<file path="src/rtl/crc_tx_sequencer.sv">
// Sequences an external serial CAN CRC-15 engine over one latched frame, then
// serialises the captured checksum MSB-first over a valid/ready handshake.
module crc_tx_sequencer #(
  parameter int MAX_LEN = 96,
  parameter int LEN_W   = 7,
  parameter int CRC_W   = 15
) (
  input  logic               clk,
  input  logic               rst,
  input  logic               start,
  input  logic [MAX_LEN-1:0] frame,
  input  logic [LEN_W-1:0]   len,
  input  logic               abort,
  output logic               crc_clr,
  output logic               crc_en,
  output logic               crc_din,
  input  logic [CRC_W-1:0]   crc_val,
  output logic               tx_bit,
  output logic               tx_valid,
  input  logic               tx_ready,
  output logic [CRC_W-1:0]   crc_out,
  output logic               busy,
  output logic               done
);

  localparam int IDX_W = $clog2(CRC_W);

  typedef enum logic [2:0] {IDLE, CLEAR, FEED, CAPTURE, SHIFT, DONE} state_t;

  state_t             state_reg, state_next;
  logic [MAX_LEN-1:0] frame_reg;
  logic [LEN_W-1:0]   len_reg;
  logic [LEN_W-1:0]   cnt_reg, cnt_next;
  logic [IDX_W-1:0]   idx_reg, idx_next;
  logic [CRC_W-1:0]   crc_reg;
  logic [LEN_W-1:0]   len_clamped;
  logic [LEN_W-1:0]   cnt_minus;
  logic               accept;

  assign len_clamped = (len > LEN_W'(MAX_LEN)) ? LEN_W'(MAX_LEN) : len;
  assign cnt_minus   = cnt_reg - 1'b1;
  assign accept      = (state_reg == IDLE) && start && !abort;
  assign crc_out     = crc_reg;
  assign busy        = (state_reg != IDLE);

  always_ff @(posedge clk or posedge rst) begin
    if (rst) begin
      state_reg <= IDLE;
      frame_reg <= '0;
      len_reg   <= '0;
      cnt_reg   <= '0;
      idx_reg   <= '0;
      crc_reg   <= '0;
    end else begin
      state_reg <= state_next;
      cnt_reg   <= cnt_next;
      idx_reg   <= idx_next;
      if (accept) begin
        frame_reg <= frame;
        len_reg   <= len_clamped;
      end
      // An abort landing on the capture cycle leaves the previous checksum intact.
      if (state_reg == CAPTURE && !abort)
        crc_reg <= crc_val;
    end
  end

  always_comb begin
    state_next = state_reg;
    cnt_next   = cnt_reg;
    idx_next   = idx_reg;
    crc_clr    = 1'b0;
    crc_en     = 1'b0;
    crc_din    = 1'b0;
    tx_bit     = 1'b0;
    tx_valid   = 1'b0;
    done       = 1'b0;
    case (state_reg)
      IDLE: begin
        if (accept) state_next = CLEAR;
      end
      CLEAR: begin
        crc_clr = 1'b1;
        if (len_reg == '0) begin
          state_next = CAPTURE;
        end else begin
          cnt_next   = len_reg;
          state_next = FEED;
        end
      end
      FEED: begin
        crc_en   = 1'b1;
        crc_din  = frame_reg[cnt_minus];
        cnt_next = cnt_minus;
        if (cnt_reg == LEN_W'(1)) state_next = CAPTURE;
      end
      CAPTURE: begin
        idx_next   = IDX_W'(CRC_W - 1);
        state_next = SHIFT;
      end
      SHIFT: begin
        tx_valid = 1'b1;
        tx_bit   = crc_reg[idx_reg];
        if (tx_ready) begin
          if (idx_reg == '0) state_next = DONE;
          else               idx_next   = idx_reg - 1'b1;
        end
      end
      DONE: begin
        done       = 1'b1;
        state_next = IDLE;
      end
      default: state_next = IDLE;
    endcase
    if (abort && state_reg != IDLE) state_next = IDLE;
  end

endmodule

</file>
<file path="config.mk">
export PLATFORM = asap7
export DESIGN_NAME = crc_tx_sequencer
export DESIGN_NICKNAME = d
export VERILOG_FILES = /design/src/rtl/crc_tx_sequencer.sv
export SDC_FILE = /design/constraint.sdc
export NUM_CORES = 1
export LEC_CHECK = 0
export BUFFER_PORTS_ARGS = -buffer_cell BUFx2_ASAP7_75t_R
export CORE_UTILIZATION = 45
export CORNER = TC
export DETAILED_ROUTE_END_ITERATION = 8
export GPL_ROUTABILITY_DRIVEN = 0
export GPL_TIMING_DRIVEN = 0
export PLACE_DENSITY = 0.74
export SYNTH_ARGS = -nofsm -noshare
export SYNTH_HDL_FRONTEND = slang
export SYNTH_SLANG_ARGS = --single-unit
export TNS_END_PERCENT = 30
</file>
<file path="constraint.sdc">
# times in ps, capacitances in fF
create_clock -name clk -period 1150 [get_ports clk]
set_clock_uncertainty 20 [all_clocks]
set_input_delay 0 -clock clk [delete_from_list [all_inputs] [get_ports clk]]
set_output_delay 0 -clock clk [all_outputs]
set_load 2 [all_outputs]
</file>
<file path="asap7_excerpts/config.mk">
# Excerpt of asap7/config.mk
# The design's config.mk overrides what is set with ?=.
export DONT_USE_CELLS          = *x1p*_ASAP7* *xp*_ASAP7*
export DONT_USE_CELLS          += SDF* ICG*
export IO_PLACER_H             ?= M4
export IO_PLACER_V             ?= M5
export MIN_ROUTING_LAYER       ?= M2
export MIN_CLK_ROUTING_LAYER   ?= M4
export MAX_ROUTING_LAYER       ?= M7
</file>
<file path="asap7_excerpts/tech.lef">
# Excerpt of asap7/lef/asap7_tech_1x_201209.lef
LAYER M2
  TYPE ROUTING ;
  DIRECTION HORIZONTAL ;
  WIDTH 0.018 ;
  PITCH 0.045 0.036 ;
END M2
LAYER M3
  TYPE ROUTING ;
  DIRECTION VERTICAL ;
  PITCH 0.036 ;
  WIDTH 0.018 ;
END M3
LAYER M4
  TYPE ROUTING ;
  DIRECTION HORIZONTAL ;
  PITCH 0.048 ;
  WIDTH 0.024 ;
END M4
LAYER M5
  TYPE ROUTING ;
  DIRECTION VERTICAL ;
  PITCH 0.048 ;
  WIDTH 0.024 ;
END M5
LAYER M6
  TYPE ROUTING ;
  DIRECTION HORIZONTAL ;
  PITCH 0.064 ;
  WIDTH 0.032 ;
END M6
LAYER M7
  TYPE ROUTING ;
  DIRECTION VERTICAL ;
  PITCH 0.064 ;
  WIDTH 0.032 ;
  TYPE ROUTING ;
  DIRECTION VERTICAL ;
END M7
# Excerpt of asap7/lef/asap7sc7p5t_28_R_1x_220121a.lef
SITE asap7sc7p5t
  CLASS CORE ;
  SIZE 0.054 BY 0.270 ;
END asap7sc7p5t
</file>
<file path="asap7_excerpts/setRC.tcl">
# Excerpt of asap7/setRC.tcl
# Resistance in kohm and capacitance in fF, per um of wire. Final timing uses extracted values instead.
set_layer_rc -layer M2 -resistance 4.62311E-02 -capacitance 1.84542E-01
set_layer_rc -layer M3 -resistance 3.63251E-02 -capacitance 1.53955E-01
set_layer_rc -layer M4 -resistance 2.03083E-02 -capacitance 1.89434E-01
set_layer_rc -layer M5 -resistance 1.93005E-02 -capacitance 1.71593E-01
set_layer_rc -layer M6 -resistance 1.18619E-02 -capacitance 1.76146E-01
set_layer_rc -layer M7 -resistance 1.25311E-02 -capacitance 1.47030E-01
set_wire_rc -signal -resistance 3.23151E-02 -capacitance 1.73323E-01
set_wire_rc -clock -resistance 5.13971E-02 -capacitance 1.44549E-01
</file>
<file path="asap7_excerpts/cells.lib">
/* Parts of the Liberty data used for synthesis and timing (excerpt, values as in the source).
   Cells: for some kinds of gate, the type with the most total area after synthesis (run 1). Some
   cells of the worst setup path after layout (run 1) are included. Some of that path's arcs have
   their delay table, with only the index points near the path's slews and loads. Of an arc's
   conditions, only those that set its delay on the path are kept. Units and nominal conditions, the
   same in each file, are given once. Other cells, attributes and tables are omitted. */
/* asap7/lib/NLDM/asap7sc7p5t_AO_RVT_TT_nldm_211120.lib.gz */
library (asap7sc7p5t_AO_RVT_TT_nldm_211120) {
  delay_model : table_lookup;
  capacitive_load_unit (1,ff);
  leakage_power_unit : "1pW";
  time_unit : "1ps";
  voltage_unit : "1V";
  nom_temperature : 25;
  nom_voltage : 0.7;
  operating_conditions (PVT_0P7V_25C) {
    process : 1;
    temperature : 25;
    voltage : 0.7;
  }
  cell (AO21x1_ASAP7_75t_R) {
    area : 0.08748;
    leakage_power () {
      value : 121.333;
    }
    pin (Y) {
      direction : output;
      function : "(A1 * A2) + (B)";
    }
    pin (A1) {
      direction : input;
      capacitance : 0.556025;
    }
    pin (A2) {
      direction : input;
      capacitance : 0.57002;
    }
    pin (B) {
      direction : input;
      capacitance : 0.570737;
    }
  }
}
/* asap7/lib/NLDM/asap7sc7p5t_INVBUF_RVT_TT_nldm_220122.lib.gz */
library (asap7sc7p5t_INVBUF_RVT_TT_nldm_211120) {
  lu_table_template (delay_template_7x7_x1) {
    variable_1 : input_net_transition;
    variable_2 : total_output_net_capacitance;
  }
  cell (BUFx2_ASAP7_75t_R) {
    area : 0.0729;
    pin (Y) {
      direction : output;
      function : "A";
      timing () {
        related_pin : "A";
        timing_sense : positive_unate;
        timing_type : combinational;
        cell_fall (delay_template_7x7_x1) {
          index_1 ("10, 20");
          index_2 ("2.88, 5.76");
          values ( \
            "23.2247, 28.4881", \
            "26.8191, 32.0155" \
          );
        }
      }
    }
    pin (A) {
      direction : input;
      capacitance : 0.534279;
    }
  }
  cell (INVx1_ASAP7_75t_R) {
    area : 0.04374;
    leakage_power () {
      value : 51.1588;
    }
    pin (Y) {
      direction : output;
      function : "!A";
      timing () {
        related_pin : "A";
        timing_sense : negative_unate;
        timing_type : combinational;
        cell_rise (delay_template_7x7_x1) {
          index_1 ("10, 20");
          index_2 ("1.44, 2.88");
          values ( \
            "11.6159, 17.3129", \
            "15.2686, 21.1646" \
          );
        }
      }
    }
    pin (A) {
      direction : input;
      capacitance : 0.619928;
    }
  }
}
/* asap7/lib/NLDM/asap7sc7p5t_OA_RVT_TT_nldm_211120.lib.gz */
library (asap7sc7p5t_OA_RVT_TT_nldm_211120) {
  lu_table_template (delay_template_7x7_x1) {
    variable_1 : input_net_transition;
    variable_2 : total_output_net_capacitance;
  }
  cell (OA211x2_ASAP7_75t_R) {
    area : 0.11664;
    pin (Y) {
      direction : output;
      function : "(A1 * B * C) + (A2 * B * C)";
      timing () {
        related_pin : "C";
        timing_sense : positive_unate;
        timing_type : combinational;
        when : "(A1 * A2 * B)";
        cell_fall (delay_template_7x7_x1) {
          index_1 ("10, 20");
          index_2 ("1.44, 2.88");
          values ( \
            "38.6479, 42.7264", \
            "42.104, 46.1781" \
          );
        }
      }
    }
    pin (A1) {
      direction : input;
      capacitance : 0.488092;
    }
    pin (A2) {
      direction : input;
      capacitance : 0.516908;
    }
    pin (B) {
      direction : input;
      capacitance : 0.393812;
    }
    pin (C) {
      direction : input;
      capacitance : 0.404454;
    }
  }
  cell (OA21x2_ASAP7_75t_R) {
    area : 0.10206;
    leakage_power () {
      value : 177.822;
    }
    pin (Y) {
      direction : output;
      function : "(A1 * B) + (A2 * B)";
    }
    pin (A1) {
      direction : input;
      capacitance : 0.554684;
    }
    pin (A2) {
      direction : input;
      capacitance : 0.584891;
    }
    pin (B) {
      direction : input;
      capacitance : 0.572654;
    }
  }
}
/* asap7/lib/NLDM/asap7sc7p5t_SEQ_RVT_TT_nldm_220123.lib */
library (asap7sc7p5t_SEQ_RVT_TT_nldm_220123) {
  lu_table_template (delay_template_7x7) {
    variable_1 : input_net_transition;
    variable_2 : total_output_net_capacitance;
  }
  cell (DFFASRHQNx1_ASAP7_75t_R) {
    area : 0.37908;
    leakage_power () {
      value : 288.555;
    }
    pin (QN) {
      direction : output;
      function : "IQN";
      timing () {
        related_pin : "CLK";
        timing_sense : non_unate;
        timing_type : rising_edge;
        cell_fall (delay_template_7x7) {
          index_1 ("5, 10, 20, 40");
          index_2 ("1.44, 2.88");
          values ( \
            "58.133, 67.2161", \
            "59.8579, 68.9454", \
            "63.2169, 72.3062", \
            "68.8819, 77.9739" \
          );
        }
      }
    }
    pin (CLK) {
      direction : input;
      capacitance : 0.462899;
    }
    pin (D) {
      direction : input;
      capacitance : 0.561679;
    }
    pin (RESETN) {
      direction : input;
      capacitance : 0.73979;
    }
    pin (SETN) {
      direction : input;
      capacitance : 1.07945;
    }
    ff (IQN,IQNN) {
      clear : "!SETN";
      clocked_on : "CLK";
      next_state : "!D";
      preset : "!RESETN";
    }
  }
}
/* asap7/lib/NLDM/asap7sc7p5t_SIMPLE_RVT_TT_nldm_211120.lib.gz */
library (asap7sc7p5t_SIMPLE_RVT_TT_nldm_211120) {
  lu_table_template (delay_template_7x7_x1) {
    variable_1 : input_net_transition;
    variable_2 : total_output_net_capacitance;
  }
  cell (AND3x1_ASAP7_75t_R) {
    area : 0.08748;
    pin (Y) {
      direction : output;
      function : "(A * B * C)";
      timing () {
        related_pin : "B";
        timing_sense : positive_unate;
        timing_type : combinational;
        cell_fall (delay_template_7x7_x1) {
          index_1 ("5, 10, 20, 40");
          index_2 ("0.72, 1.44, 2.88");
          values ( \
            "14.5214, 17.1845, 22.0656", \
            "16.3601, 19.0343, 23.9222", \
            "19.7583, 22.4385, 27.3335", \
            "24.8667, 27.6454, 32.6509" \
          );
        }
      }
    }
    pin (A) {
      direction : input;
      capacitance : 0.589755;
    }
    pin (B) {
      direction : input;
      capacitance : 0.553015;
    }
    pin (C) {
      direction : input;
      capacitance : 0.55229;
    }
  }
  cell (NAND2x1_ASAP7_75t_R) {
    area : 0.08748;
    leakage_power () {
      value : 91.2355;
    }
    pin (Y) {
      direction : output;
      function : "(!A) + (!B)";
    }
    pin (A) {
      direction : input;
      capacitance : 0.990183;
    }
    pin (B) {
      direction : input;
      capacitance : 0.990331;
    }
  }
  cell (OR3x1_ASAP7_75t_R) {
    area : 0.08748;
    pin (Y) {
      direction : output;
      function : "(A) + (B) + (C)";
      timing () {
        related_pin : "B";
        timing_sense : positive_unate;
        timing_type : combinational;
        cell_fall (delay_template_7x7_x1) {
          index_1 ("5, 10, 20, 40");
          index_2 ("0.72, 1.44, 2.88");
          values ( \
            "27.4302, 31.0292, 36.947", \
            "28.5706, 32.1562, 38.094", \
            "30.9661, 34.5532, 40.4876", \
            "35.4464, 39.0772, 45.0603" \
          );
        }
      }
    }
    pin (A) {
      direction : input;
      capacitance : 0.591509;
    }
    pin (B) {
      direction : input;
      capacitance : 0.553062;
    }
    pin (C) {
      direction : input;
      capacitance : 0.553348;
    }
  }
  cell (XNOR2x2_ASAP7_75t_R) {
    area : 0.16038;
    pin (Y) {
      direction : output;
      function : "(A * B) + (!A * !B)";
      timing () {
        related_pin : "A";
        timing_sense : negative_unate;
        timing_type : combinational;
        when : "!B";
        cell_fall (delay_template_7x7_x1) {
          index_1 ("20, 40, 80");
          index_2 ("5.76, 11.52, 23.04");
          values ( \
            "48.0828, 58.3498, 77.499", \
            "52.7563, 63.0091, 82.1655", \
            "59.2533, 69.5114, 88.6644" \
          );
        }
      }
    }
    pin (A) {
      direction : input;
      capacitance : 0.972655;
    }
    pin (B) {
      direction : input;
      capacitance : 0.940348;
    }
  }
}
</file>
-- The excerpt's cells in the synthesized netlist (run 1)
- instances and area (cell ; number ; area of all instances (µm²)):
    DFFASRHQNx1 ; 132 ; 50.039
    NAND2x1 ; 156 ; 13.647
    OA21x2 ; 126 ; 12.860
    OA211x2 ; 47 ; 5.482
    AO21x1 ; 38 ; 3.324
    INVx1 ; 71 ; 3.106
    OR3x1 ; 28 ; 2.449
    BUFx2 ; 30 ; 2.187
    AND3x1 ; 11 ; 0.962
    XNOR2x2 ; 6 ; 0.962
    other types (19) ; 94 ; 10.483
    total ; 739 ; 105.501

-- Cell delays on the worst setup path of the routed design (run 1)
Loads are pin plus wire capacitance. Wire resistance can move a delay away from a plain table lookup.
- path type: register -> output
- clock arrival at the launching flip-flop: 84.1 ps
- arcs (cell ; pins ; transitions ; wire delay to the input (ps) ; input transition (ps) ; output load (fF) ; cell delay (ps)):
    DFFASRHQNx1 ; CLK->QN ; rise->fall ; 0.0 ; 15.8 ; 2.75 ; 70.0
    BUFx6f ; A->Y ; fall->fall ; 0.2 ; 37.6 ; 9.57 ; 30.7
    INVx1 ; A->Y ; fall->rise ; 1.7 ; 18.5 ; 2.31 ; 18.2
    XNOR2x2 ; A->Y ; rise->fall ; 0.1 ; 24.8 ; 10.20 ; 55.8
    OR3x1 ; A->Y ; fall->fall ; 3.0 ; 45.4 ; 1.10 ; 38.1
    AND3x1 ; B->Y ; fall->fall ; 0.2 ; 15.3 ; 1.20 ; 19.8
    OR3x1 ; B->Y ; fall->fall ; 0.2 ; 11.8 ; 0.56 ; 28.2
    OA211x2 ; C->Y ; fall->fall ; 0.1 ; 10.8 ; 1.17 ; 38.1
    OR3x1 ; B->Y ; fall->fall ; 0.2 ; 14.4 ; 0.59 ; 29.0
    BUFx2 ; A->Y ; fall->fall ; 0.0 ; 10.9 ; 2.97 ; 23.4
- data arrival time: 441.8 ps
- data required time: 1130.0 ps
- setup slack: 688.2 ps

==> results by group, run 1 <==
GRT
  – Number of global-route vias before repair: 8,813
  – Pin count of the biggest net entering global routing: 60
  – Remaining Overflow, GRT: 0
  – GRT Total Usage: 11.1%
  – First-pass GRT wire length: 4.25 mm

Cells and area
  – Nets: 1,674
  – Layout Cells excl Fill: 1,676
  – Max reg flops: 96
  – Layout area overhead: 60.2%
  – Fillers: 950
  – Final antenna diode count: 0
  – Share of cells above drive strength 1: 60.4%

Synthesis
  – Main synth FF type: DFFASRHQNx1
  – Async SR Flop Fraction: 100%
  – Cell area after synthesis: 106 um^2
  – Cells after synthesis: 739
  – Sequential element share of the synthesized area: between 40 and 50%
  – Avg Cell Area, Syn: around 0.14 um^2
  – Flops & latches, synth: 132
  – Ys Warns: 1
  – Cell variety after synth: 29

Clocking
  – Inserted Clock Buffers: 17
  – H-tree lvl count: 4
  – Worst-Skew Late Latency: between 80 and 90 ps
  – CTS tree: done
  – CTS Buffer Depth: 2
  – Clk root buf: BUFx4
  – Total clock sinks: between 100 and 150
  – Clk slew on worst S/H paths: roughly 16 ps

Routing
  – Via/cell ratio: about 6.2
  – DR WL M4: 323 um
  – Detailed-route via count: 10,500
  – First-pass DRT Iterations: 4
  – WL M2: roughly 990 um
  – M3 wire len: 1.77 mm
  – DRT iter0 DRCs: between 150 and 200
  – Remaining DRCs: 0
  – Drt wl/cell: approximately 1.9 um
  – Detail Route Antenna Nets: 0
  – DRT Wirelength: 3.21 mm

Critical path
  – WP data arrival: 442 ps
  – Critical path startpoint category: flop
  – Worst EP required: 1130 ps
  – Setup CP Type: flop to output pin
  – Critical Path Sink Type: output pin
  – Crit-path max FO: 10
  – R2r setup slk: 779 ps

Run status
  – Outcome: complete, but fails checks
  – Failing checks: hold timing

Hold path
  – Tightest Hold Check Type: input port to flop

Die
  – Die Wd: 17.3 um
  – I/O pins: 145
  – Row Count: 56
  – DIE HEIGHT: approximately 17 um
  – Core area: 231 um^2
  – Die ar.: 300 um^2
  – Initial Util: 45.7%

STA
  – RSZ-0062 raised after global routing: false
  – Worst slew pin tran: between 150 and 200 ps
  – Crit share post-route: about two fifths
  – Final min period: about 460 ps
  – Final TNS setup: 0 ps
  – Max Clk Rate: ~2.2 GHz
  – Setup violators final: 0
  – Slew Limit Fails: 0
  – Slew headroom: ~45%
  – Endpoints failing hold: 65
  – Hold_ws: -30.6 ps

Flow run
  – Max cap viols: 0

Placement
  – DP Wirelength: 1.81 mm
  – PortBufs: around 140
  – Placed insts: 1,128

Power and ir drop
  – PwrDens: 5670 nW/um^2
  – VDD IR-drop max: between 1.5 and 2 mV
  – Leakage power: 128 nW
[synthesized netlist by cell type, drive strengths merged (2+ instances only)]
master	instances	area [um^2]
AND5	2	0.233
OR2	6	0.525
BUF	51	4.87
OR3	28	2.45
OAI22	4	0.583
AND3	11	0.962
AO21	38	3.32
INV	73	3.22
NAND2	156	13.6
AOI21	16	1.87
AND4	11	1.12
OR4	2	0.204
DFFASRHQN	132	50.0
NOR2	7	0.612
OA21	126	12.9
OA211	47	5.48
AO32	4	0.467
OAI21	6	0.700
XNOR2	6	0.962
AND2	9	0.787
[metal layers]
layer	part of all wire (%)	track usage, %	up-vias
M4	10	2.83	128
M6	0	0	0
M7	0	0	-
M1	-	-	3970
M3	55	24.5	735
M2	31	22.9	5637
M5	3.8	3.48	0
[worst paths after layout]
check | from | end | depth (start not counted)
setup / recovery | cnt_reg[2] | crc_din | 9
hold / removal | crc_val[14] | crc_out[14] | 5
setup reg to reg | state_reg[2] | frame_reg[25] | 10
hold reg to reg | cnt_reg[6] | cnt_reg[6] | 2
max in group asynchronous | rst | frame_reg[54] | 8
min in group asynchronous | rst | frame_reg[64] | 7
[report_power, final]
group          total (mW)  switching, mW  internal, mW  leakage [nW]
Sequential          0.294         0.0562         0.237          24.7
Combinational       0.527          0.230         0.297          95.9
Clock               0.138         0.0625        0.0750          7.16
Total               0.959          0.348         0.610           128
[cell usage in the layout, fill, tap and decap left out, drive strengths merged, types with 2 or more instances in the layout]
| cell type | instances |
|---|---|
| AND2 | 9 |
| AND3 | 11 |
| AND4 | 11 |
| AND5 | 2 |
| AO21 | 38 |
| AO32 | 4 |
| AOI21 | 16 |
| BUF | 733 |
| CKINVDC | 2 |
| DFFASRHQN | 132 |
| INV | 83 |
| NAND2 | 156 |
| NOR2 | 7 |
| OA21 | 126 |
| OA211 | 47 |
| OAI21 | 6 |
| OAI22 | 4 |
| OR2 | 6 |
| OR3 | 28 |
| OR4 | 2 |
| TIEHI | 132 |
| XNOR2 | 6 |
[kinds of logic after synthesis]
logic type      Yosys count  synth area share (%)
other cells               1                0.0415
buf+inv                 124                  7.67
compound gates          243                  24.3
simple gates            232                  19.5
flops                   132                  47.4
xor+xnor                  7                  1.06
[per-stage QoR]
stage / power, mW / util [%] / area (um^2) / setup WS (ps) / hold slack, ps
6_report: 0.959 / 73.1 / 169 / 688 / -30.6
5_1_grt: 0.984 / 73.1 / 169 / 676 / -34.8
4_1_cts: 0.904 / 64.3 / 149 / 689 / -82.6
3_5_place_dp: 0.718 / 54.5 / 126 / 778 / 0.247
3_3_place_gp: 0.715 / 54.1 / 125 / 662 / 5.22
2_1_floorplan: 0.650 / - / 111 / 774 / -13.5
[layout make-up]
type	count	area [um^2]	share of cell area, %
Timing Repair Buffer	662	49.0	29.0
Tie cell	132	5.77	3.42
Tap cell	112	3.27	1.93
Sequential cell	132	50.0	29.6
Clock inverter	12	1.57	0.932
Multi-Input combinational cell	482	47.3	28.0
Clock buffer	20	3.89	2.30
Inverter	73	3.27	1.93
Buffer	51	4.87	2.88
[what timing repair did]
action,in CTS,in global routing
setup buffers,0,0
resized for setup,0,0
hold endpoints to repair,257,125
hold buffers,235,281
[critical path: stages, from the launching register on]
cell         delay (ps)
DFFASRHQNx1          70
BUFx6f               31
INVx1                18
XNOR2x2              56
OR3x1                38
AND3x1               20
OR3x1                28
OA211x2              38
OR3x1                29
BUFx2                23
Power figures use the tool's default switching activity.
==> inputs of run 2 (changes only) <==
--- a/config.mk
+++ b/config.mk
@@ -11,7 +11,7 @@
 export DETAILED_ROUTE_END_ITERATION = 8
 export GPL_ROUTABILITY_DRIVEN = 0
 export GPL_TIMING_DRIVEN = 0
-export PLACE_DENSITY = 0.74
+export PLACE_DENSITY = 0.76
 export SYNTH_ARGS = -nofsm -noshare
 export SYNTH_HDL_FRONTEND = slang
 export SYNTH_SLANG_ARGS = --single-unit
==> constraint.sdc (replaced) <==
# times in ps, capacitances in fF
create_clock -name clk -period 380 [get_ports clk]
set_clock_uncertainty 20 [all_clocks]
set_input_delay 0 -clock clk [delete_from_list [all_inputs] [get_ports clk]]
set_output_delay 0 -clock clk [all_outputs]
set_load 2 [all_outputs]
==> run 2 against run 1 <==
The run ends with hold timing, setup timing unresolved. Routed wire length rose by 8.2%. Sequential power rose to 3.0 times the previous value. Via count rose by 3.6%. Critical path type unchanged. Highest routed layer is now M7.
==> results by group, run 2 (synthesis results as in run 1) <==
Clocking
  – Clk slew on worst S/H paths: 16 ps (about the same)
  – Inserted Clock Buffers: 17 (unchanged)
  – Worst-Skew Late Latency: 85 ps (about the same)
  – Total clock sinks: 132 (unchanged)
  – CTS tree: done
  – Clk root buf: BUFx4
  – H-tree lvl count: 4 (unchanged)
  – CTS Buffer Depth: 2 (unchanged)

Cells and area
  – Most frequent cells in the layout: 690 x BUFx2, 155 x NAND2x1, 132 x DFFASRHQNx1, 132 x TIEHIx1, 126 x OA21x2
  – Nets: 1,699 (+1.5%)
  – Max reg flops: 96 (unchanged)
  – Commonest non-fill, non-tap cell in the layout: BUFx2
  – Final antenna diode count: 0 (unchanged)
  – Share of cells above drive strength 1: 61.2% (+0.81 points)
  – Layout area overhead: 63.8%

Hold path
  – Tightest Hold Check Type: input port to flop

STA
  – Slew Limit Fails: 0 (unchanged)
  – Setup violators final: 1 (+1)
  – Endpoints failing hold: 53 (-18%)
  – Final min period: 450 ps
  – RSZ-0062 raised after global routing: true
  – Slew headroom: 46.2% (+0.77 points)
  – Max Clk Rate: between 2 and 2.5 GHz
  – Hold_ws: -46.1 ps (-15.5 ps)
  – Crit share post-route: 118%
  – Worst slew pin tran: 172 ps (-2.46 ps)
  – Final WS setup: -70.3 ps (-759 ps)

Die
  – Die Wd: 17.3 um (unchanged)
  – Die ar.: 300 um^2 (unchanged)
  – DIE HEIGHT: 17.3 um (unchanged)
  – Row Count: 56 (unchanged)
  – I/O pins: 145 (unchanged)
  – Initial Util: 45.7% (unchanged)
  – Core area: 231 um^2 (unchanged)

Placement
  – PortBufs: 144 (unchanged)
  – DP Wirelength: 1.82 mm (about the same)

Routing
  – Remaining DRCs: 0 (unchanged)
  – First-pass DRT Iterations: 4 (unchanged)
  – DRT iter0 DRCs: 190 (+14%)
  – Detail Route Antenna Nets: 0 (unchanged)
  – Detailed-route via count: 10,900 (+3.6%)
  – Via/cell ratio: 6.38 (+2.1%)
  – Drt wl/cell: 2.04 um (+6.6%)
  – DRT Wirelength: 3.48 mm (+8.2%)

Power and ir drop
  – PwrDens: 17,100 nW/um^2 (+200%)
  – Leakage power: 133 nW (+3.8%)
  – Total power: 2.95 mW (+210%)
  – VDD IR-drop max: 5.85 mV (+210%)

GRT
  – Number of global-route vias before repair: 8,909 (+1.1%)
  – GRT Total Usage: 11.0% (-0.058 points)
  – Pin count of the biggest net entering global routing: 37 (-38%)
  – First-pass GRT wire length: 4.26 mm (+0.31%)
  – Remaining Overflow, GRT: 0 (unchanged)

Critical path
  – Setup CP Type: flop to output pin
  – WP data arrival: 430 ps (-11 ps)
  – Crit-path max FO: 10 (unchanged)
  – Worst EP required: 360 ps (-770 ps)
  – Critical path startpoint category: flop
  – Critical Path Sink Type: output pin

Run status
  – Outcome: complete, but fails checks
  – Failing checks: hold timing, setup timing

Flow run
  – Max cap viols: 0 (unchanged)
==> run 2: changes by cell type in the layout (fill, tap and decap cells not counted), moves of 2 or more <==
cell     delta
BUFx16f     +3
BUFx8       -3
BUFx4f      +2
BUFx10      +3
BUFx12f     +4
BUFx24      -2
BUFx6f      +4
BUFx3      +14
==> run 2: through the flow <==
stage,TNS [ps],cells,util (%),setup slack (ps),area [um^2]
global placement,-12932,1126,54.1,-105,125
detailed placement,0,1129,54.5,13.4,126
global route,-79.3,1701,74.8,-79.3,173
floorplan,0,870,-,4.18,111
finish,-70.3,1701,74.8,-70.3,173
CTS,-63.3,1416,65.8,-63.3,152
==> run 2: power by group <==
| group | internal [mW] | total [mW] | switching, mW | leakage (nW) |
|---|---|---|---|---|
| clock network | 0.235 | 0.427 | 0.192 | 7.32 |
| logic | 0.918 | 1.63 | 0.712 | 101 |
| registers | 0.719 | 0.894 | 0.176 | 24.7 |
| total | 1.87 | 2.95 | 1.08 | 133 |
==> run 2: critical path, cell delays in order, from the launching register on <==
cell         delay (ps)
DFFASRHQNx1          78
INVx2                31
BUFx2                42
OA211x2              47
OR3x1                31
AO21x1               21
AND4x1               21
AND4x1               20
OR3x1                29
BUFx3                21
==> run 2: timing repair <==
item,4_1_cts,5_1_grt
gates resized for setup,31,5
hold buffers,238,285
gates cloned,2,0
pin swaps,14,0
hold endpoints to repair,257,125
setup endpoints to repair,1,2
setup buffers,15,0
==> run 2: worst paths after layout <==
kind                                   start            end  slack, ps  depth (start not counted)
worst max-delay path              cnt_reg[0]        crc_din        -70                          9
worst min-delay path               frame[55]  frame_reg[55]        -46                          4
worst max register to register  state_reg[0]     len_reg[4]         17                         11
worst min register to register    len_reg[2]     len_reg[2]         45                          1
max in group asynchronous                rst  frame_reg[45]        177                          9
min in group asynchronous                rst  frame_reg[18]         15                          7
==> run 2: final cells by class <==
type / count / area (um^2)
Fill cell: 905 / 58.2
Timing Repair Buffer: 687 / 51.6
Sequential cell: 132 / 50.0
Multi-Input combinational cell: 482 / 47.6
Tie cell: 132 / 5.77
Buffer: 51 / 5.58
Clock buffer: 21 / 4.05
Inverter: 73 / 3.28
Tap cell: 112 / 3.27
Clock inverter: 11 / 1.69
==> run 2: routing by layer <==
metal | global-route usage, % | routed length (um) | share of wire (%)
M6 | 0 | 2 | 0.058
M7 | 0 | 2 | 0.058
M5 | 2.66 | 164 | 4.7
M3 | 24.2 | 1930 | 56
M4 | 3.05 | 368 | 11
M2 | 23.5 | 1010 | 29
==> inputs of run 3 (changes only) <==
--- a/config.mk
+++ b/config.mk
@@ -11,7 +11,7 @@
 export DETAILED_ROUTE_END_ITERATION = 8
 export GPL_ROUTABILITY_DRIVEN = 0
 export GPL_TIMING_DRIVEN = 0
-export PLACE_DENSITY = 0.76
+export PLACE_DENSITY = 0.74
 export SYNTH_ARGS = -nofsm -noshare
 export SYNTH_HDL_FRONTEND = slang
 export SYNTH_SLANG_ARGS = --single-unit
==> constraint.sdc (replaced) <==
# times in ps, capacitances in fF
create_clock -name clk -period 440 [get_ports clk]
set_clock_uncertainty 20 [all_clocks]
set_input_delay 0 -clock clk [delete_from_list [all_inputs] [get_ports clk]]
set_output_delay 0 -clock clk [all_outputs]
set_load 2 [all_outputs]
==> run 3 against run 2 <==
The run still ends with hold timing, setup timing unresolved. Die area is the same. Sequential share of layout area up 0.39 points. Sequential power down 14%. Clock power decreased by 16%. Setup slack improved by 64 ps. Total power down 13%. Routed wire length shrank 5.4%. Via count is 2.6% lower. Worst hold slack better by 15 ps. Critical path type unchanged. Critical endpoint unchanged. Highest routed layer is now M5.
==> results by group, run 3 (synthesis results as in run 1) <==
Clocking
  – Total clock sinks: 132 (unchanged)
  – Clk slew on worst S/H paths: 16 ps (about the same)
  – Worst-Skew Late Latency: 85 ps (about the same)
  – H-tree lvl count: 4 (unchanged)
  – CTS tree: done
  – Inserted Clock Buffers: 17 (unchanged)
  – CTS Buffer Depth: 2 (unchanged)
  – Clk root buf: BUFx4

Critical path
  – WP data arrival: 426 ps (-4 ps)
  – Crit-path max FO: 6 (-4)
  – CP startpoint: cnt_reg[0]
  – Critical Path Sink Type: output pin
  – Worst EP required: 420 ps (+60 ps)
  – Critical path's largest stage delay: 77 ps (about the same)
  – Setup CP Type: flop to output pin
  – Slowest library cell on the worst path: DFFASRHQNx1
  – Crit-path cells: BUFx6f, AND3x2, XNOR2x2, NAND2x1, AO21x1, AND4x1, AND4x1, OR3x1, BUFx3
  – Reg-to-reg startpoint: state_reg[2]
  – Critical path startpoint category: flop
  – Crit-path most repeated cell: AND4x1

Die
  – I/O pins: 145 (unchanged)
  – Core area: 231 um^2 (unchanged)
  – Initial Util: 45.7% (unchanged)
  – Row Count: 56 (unchanged)
  – Die Wd: 17.3 um (unchanged)
  – DIE HEIGHT: 17.3 um (unchanged)
  – Die ar.: 300 um^2 (unchanged)

Placement
  – Dpl ws: 68.5 ps (+55.0 ps)
  – Placed insts: 1,128 (-0.089%)
  – PortBufs: 144 (unchanged)
  – Placed cell areas: 126 um^2 (about the same)
  – DP Wirelength: 1.81 mm (about the same)

Run status
  – Failing checks: hold timing, setup timing
  – Outcome: complete, but fails checks

Cells and area
  – Final antenna diode count: 0 (unchanged)
  – Multi-input gate area: 47.6 um^2 (+0.15%)
  – Most frequent cells in the layout: 687 x BUFx2, 155 x NAND2x1, 132 x DFFASRHQNx1, 132 x TIEHIx1, 126 x OA21x2
  – Max reg flops: 96 (unchanged)
  – Nets: 1,685 (-0.82%)
  – Layout area overhead: 61.6%
  – Commonest non-fill, non-tap cell in the layout: BUFx2
  – Layout Cells excl Fill: 1,687 (-0.82%)
  – Share of cells above drive strength 1: 60.8% (-0.35 points)
  – Post-Layout Inst Area: 171 um^2 (-1.3%)
  – Util after Layout: 73.8% (-1.0 points)
  – Fillers: 966 (+6.7%)
  – Reg area: 50.0 um^2 (unchanged)

STA
  – Hold_ws: -31.6 ps (+14.6 ps)
  – Worst slew pin tran: 174 ps (+1.96 ps)
  – Max Clk Rate: 2.24 GHz
  – Final min period: 446 ps
  – RSZ-0062 raised after global routing: true
  – Setup violators final: 1 (unchanged)
  – Final WS setup: -6.12 ps (+64.2 ps)
  – Crit share post-route: 101%
  – Slew Limit Fails: 0 (unchanged)
  – Endpoints failing hold: 63 (+19%)
  – Slew headroom: 45.6% (-0.61 points)

GRT
  – M2 Use GR: 23.6% (+0.063 points)
  – GRT Total Usage: 11.2% (+0.21 points)
  – GR Util M3: 24.6% (+0.45 points)
  – Number of global-route vias before repair: 8,825 (-0.94%)
  – Pin count of the biggest net entering global routing: 60 (+62%)
  – First-pass GRT wire length: 4.30 mm (+0.87%)
  – M4 usage: 3.04% (-0.013 points)
  – Most Used Layer, Global Route: M3
  – Remaining Overflow, GRT: 0 (unchanged)

Power and ir drop
  – PwrDens: 15,000 nW/um^2 (-12%)
  – Clock share of power: 14.0% (-0.5 points)
  – Sequential share of power: 30.0% (-0.3 points)
  – Comb pwr share: 55.9% (+0.7 points)
  – Sw Share: 36.3% (-0.22 points)
  – VDD IR-drop max: 5.08 mV (-13%)
  – Leakage power: 130 nW (-2.0%)
  – Sw Pwr: 0.929 mW (-14%)
  – Pint: 1.63 mW (-13%)

Routing
  – Detail Route Antenna Nets: 0 (unchanged)
  – DRT iter0 DRCs: 216 (+14%)
  – DRT Wirelength: 3.29 mm (-5.4%)
  – Drt wl/cell: 1.95 um (-4.6%)
  – Via/cell ratio: 6.27 (-1.8%)
  – First-pass DRT Iterations: 4 (unchanged)
  – Remaining DRCs: 0 (unchanged)
  – Detailed-route via count: 10,600 (-2.6%)

Flow run
  – Max cap viols: 0 (unchanged)

Hold path
  – Tightest Hold Check Type: input port to flop
  – Worst hold start: frame[84]
## run 3: cell count changes in the layout (fill, tap and decap cells not counted), sizes merged
cell | before | now
INV | 81 | 83
CKINVDC | 3 | 2
BUF | 759 | 743
XNOR2 | 6 | 7
## run 3: layout make-up
cell class	count	area share (%)
Buffer	51	3.02
Clock buffer	20	2.28
Timing Repair Buffer	672	29.3
Multi-Input combinational cell	483	27.9
Sequential cell	132	29.3
Tap cell	112	1.92
Inverter	73	1.93
Clock inverter	12	0.923
Tie cell	132	3.39
## run 3: path summary, 6_finish.rpt
check	end	slack, ps	depth (start not counted)
hold / removal	frame_reg[84]	-32	5
setup / recovery	crc_din	-6	9
hold reg to reg	cnt_reg[6]	58	2
max in group asynchronous	cnt_reg[4]	255	8
min in group asynchronous	frame_reg[64]	16	7
setup reg to reg	frame_reg[25]	68	10
## run 3: stage by stage
step | TNS [ps] | total power, mW
after floorplan | 0 | 1.70
after global placement | -5396 | 1.87
after detailed placement | 0 | 1.88
after CTS | -1.35 | 2.41
after global routing | -15.6 | 2.62
final | -6.12 | 2.56
## run 3: layer usage
layer / part of all wire [%] / routed length [um]
M2: 30 / 980
M3: 55 / 1830
M4: 11 / 352
M5: 4.0 / 130
M6: 0 / 0
M7: 0 / 0
## run 3: power groups by stage
stage	logic [mW]	registers (mW)	clock network, mW
2_1_floorplan	0.944	0.754	0
3_3_place_gp	1.10	0.773	0
3_5_place_dp	1.11	0.769	0
4_1_cts	1.29	0.762	0.358
5_1_grt	1.48	0.777	0.369
6_report	1.43	0.768	0.359
## run 3: worst max-delay path: cells and delay by family, from the launching register on
family | cells | cell delay (ps)
AND/OR/NAND/NOR | 5 | 146
XOR/XNOR | 1 | 47
AO/OA/AOI/OAI | 1 | 20
buffers and inverters | 2 | 49
flip-flops | 1 | 77
## run 3: what timing repair did
item | 4_1_cts | 5_1_grt
gates resized for setup | 14 | 2
pin swaps | 2 | 0
setup endpoints to repair | 1 | 1
hold endpoints to repair | 257 | 125
gates cloned | 1 | 0
setup buffers | 9 | 0
hold buffers | 235 | 282
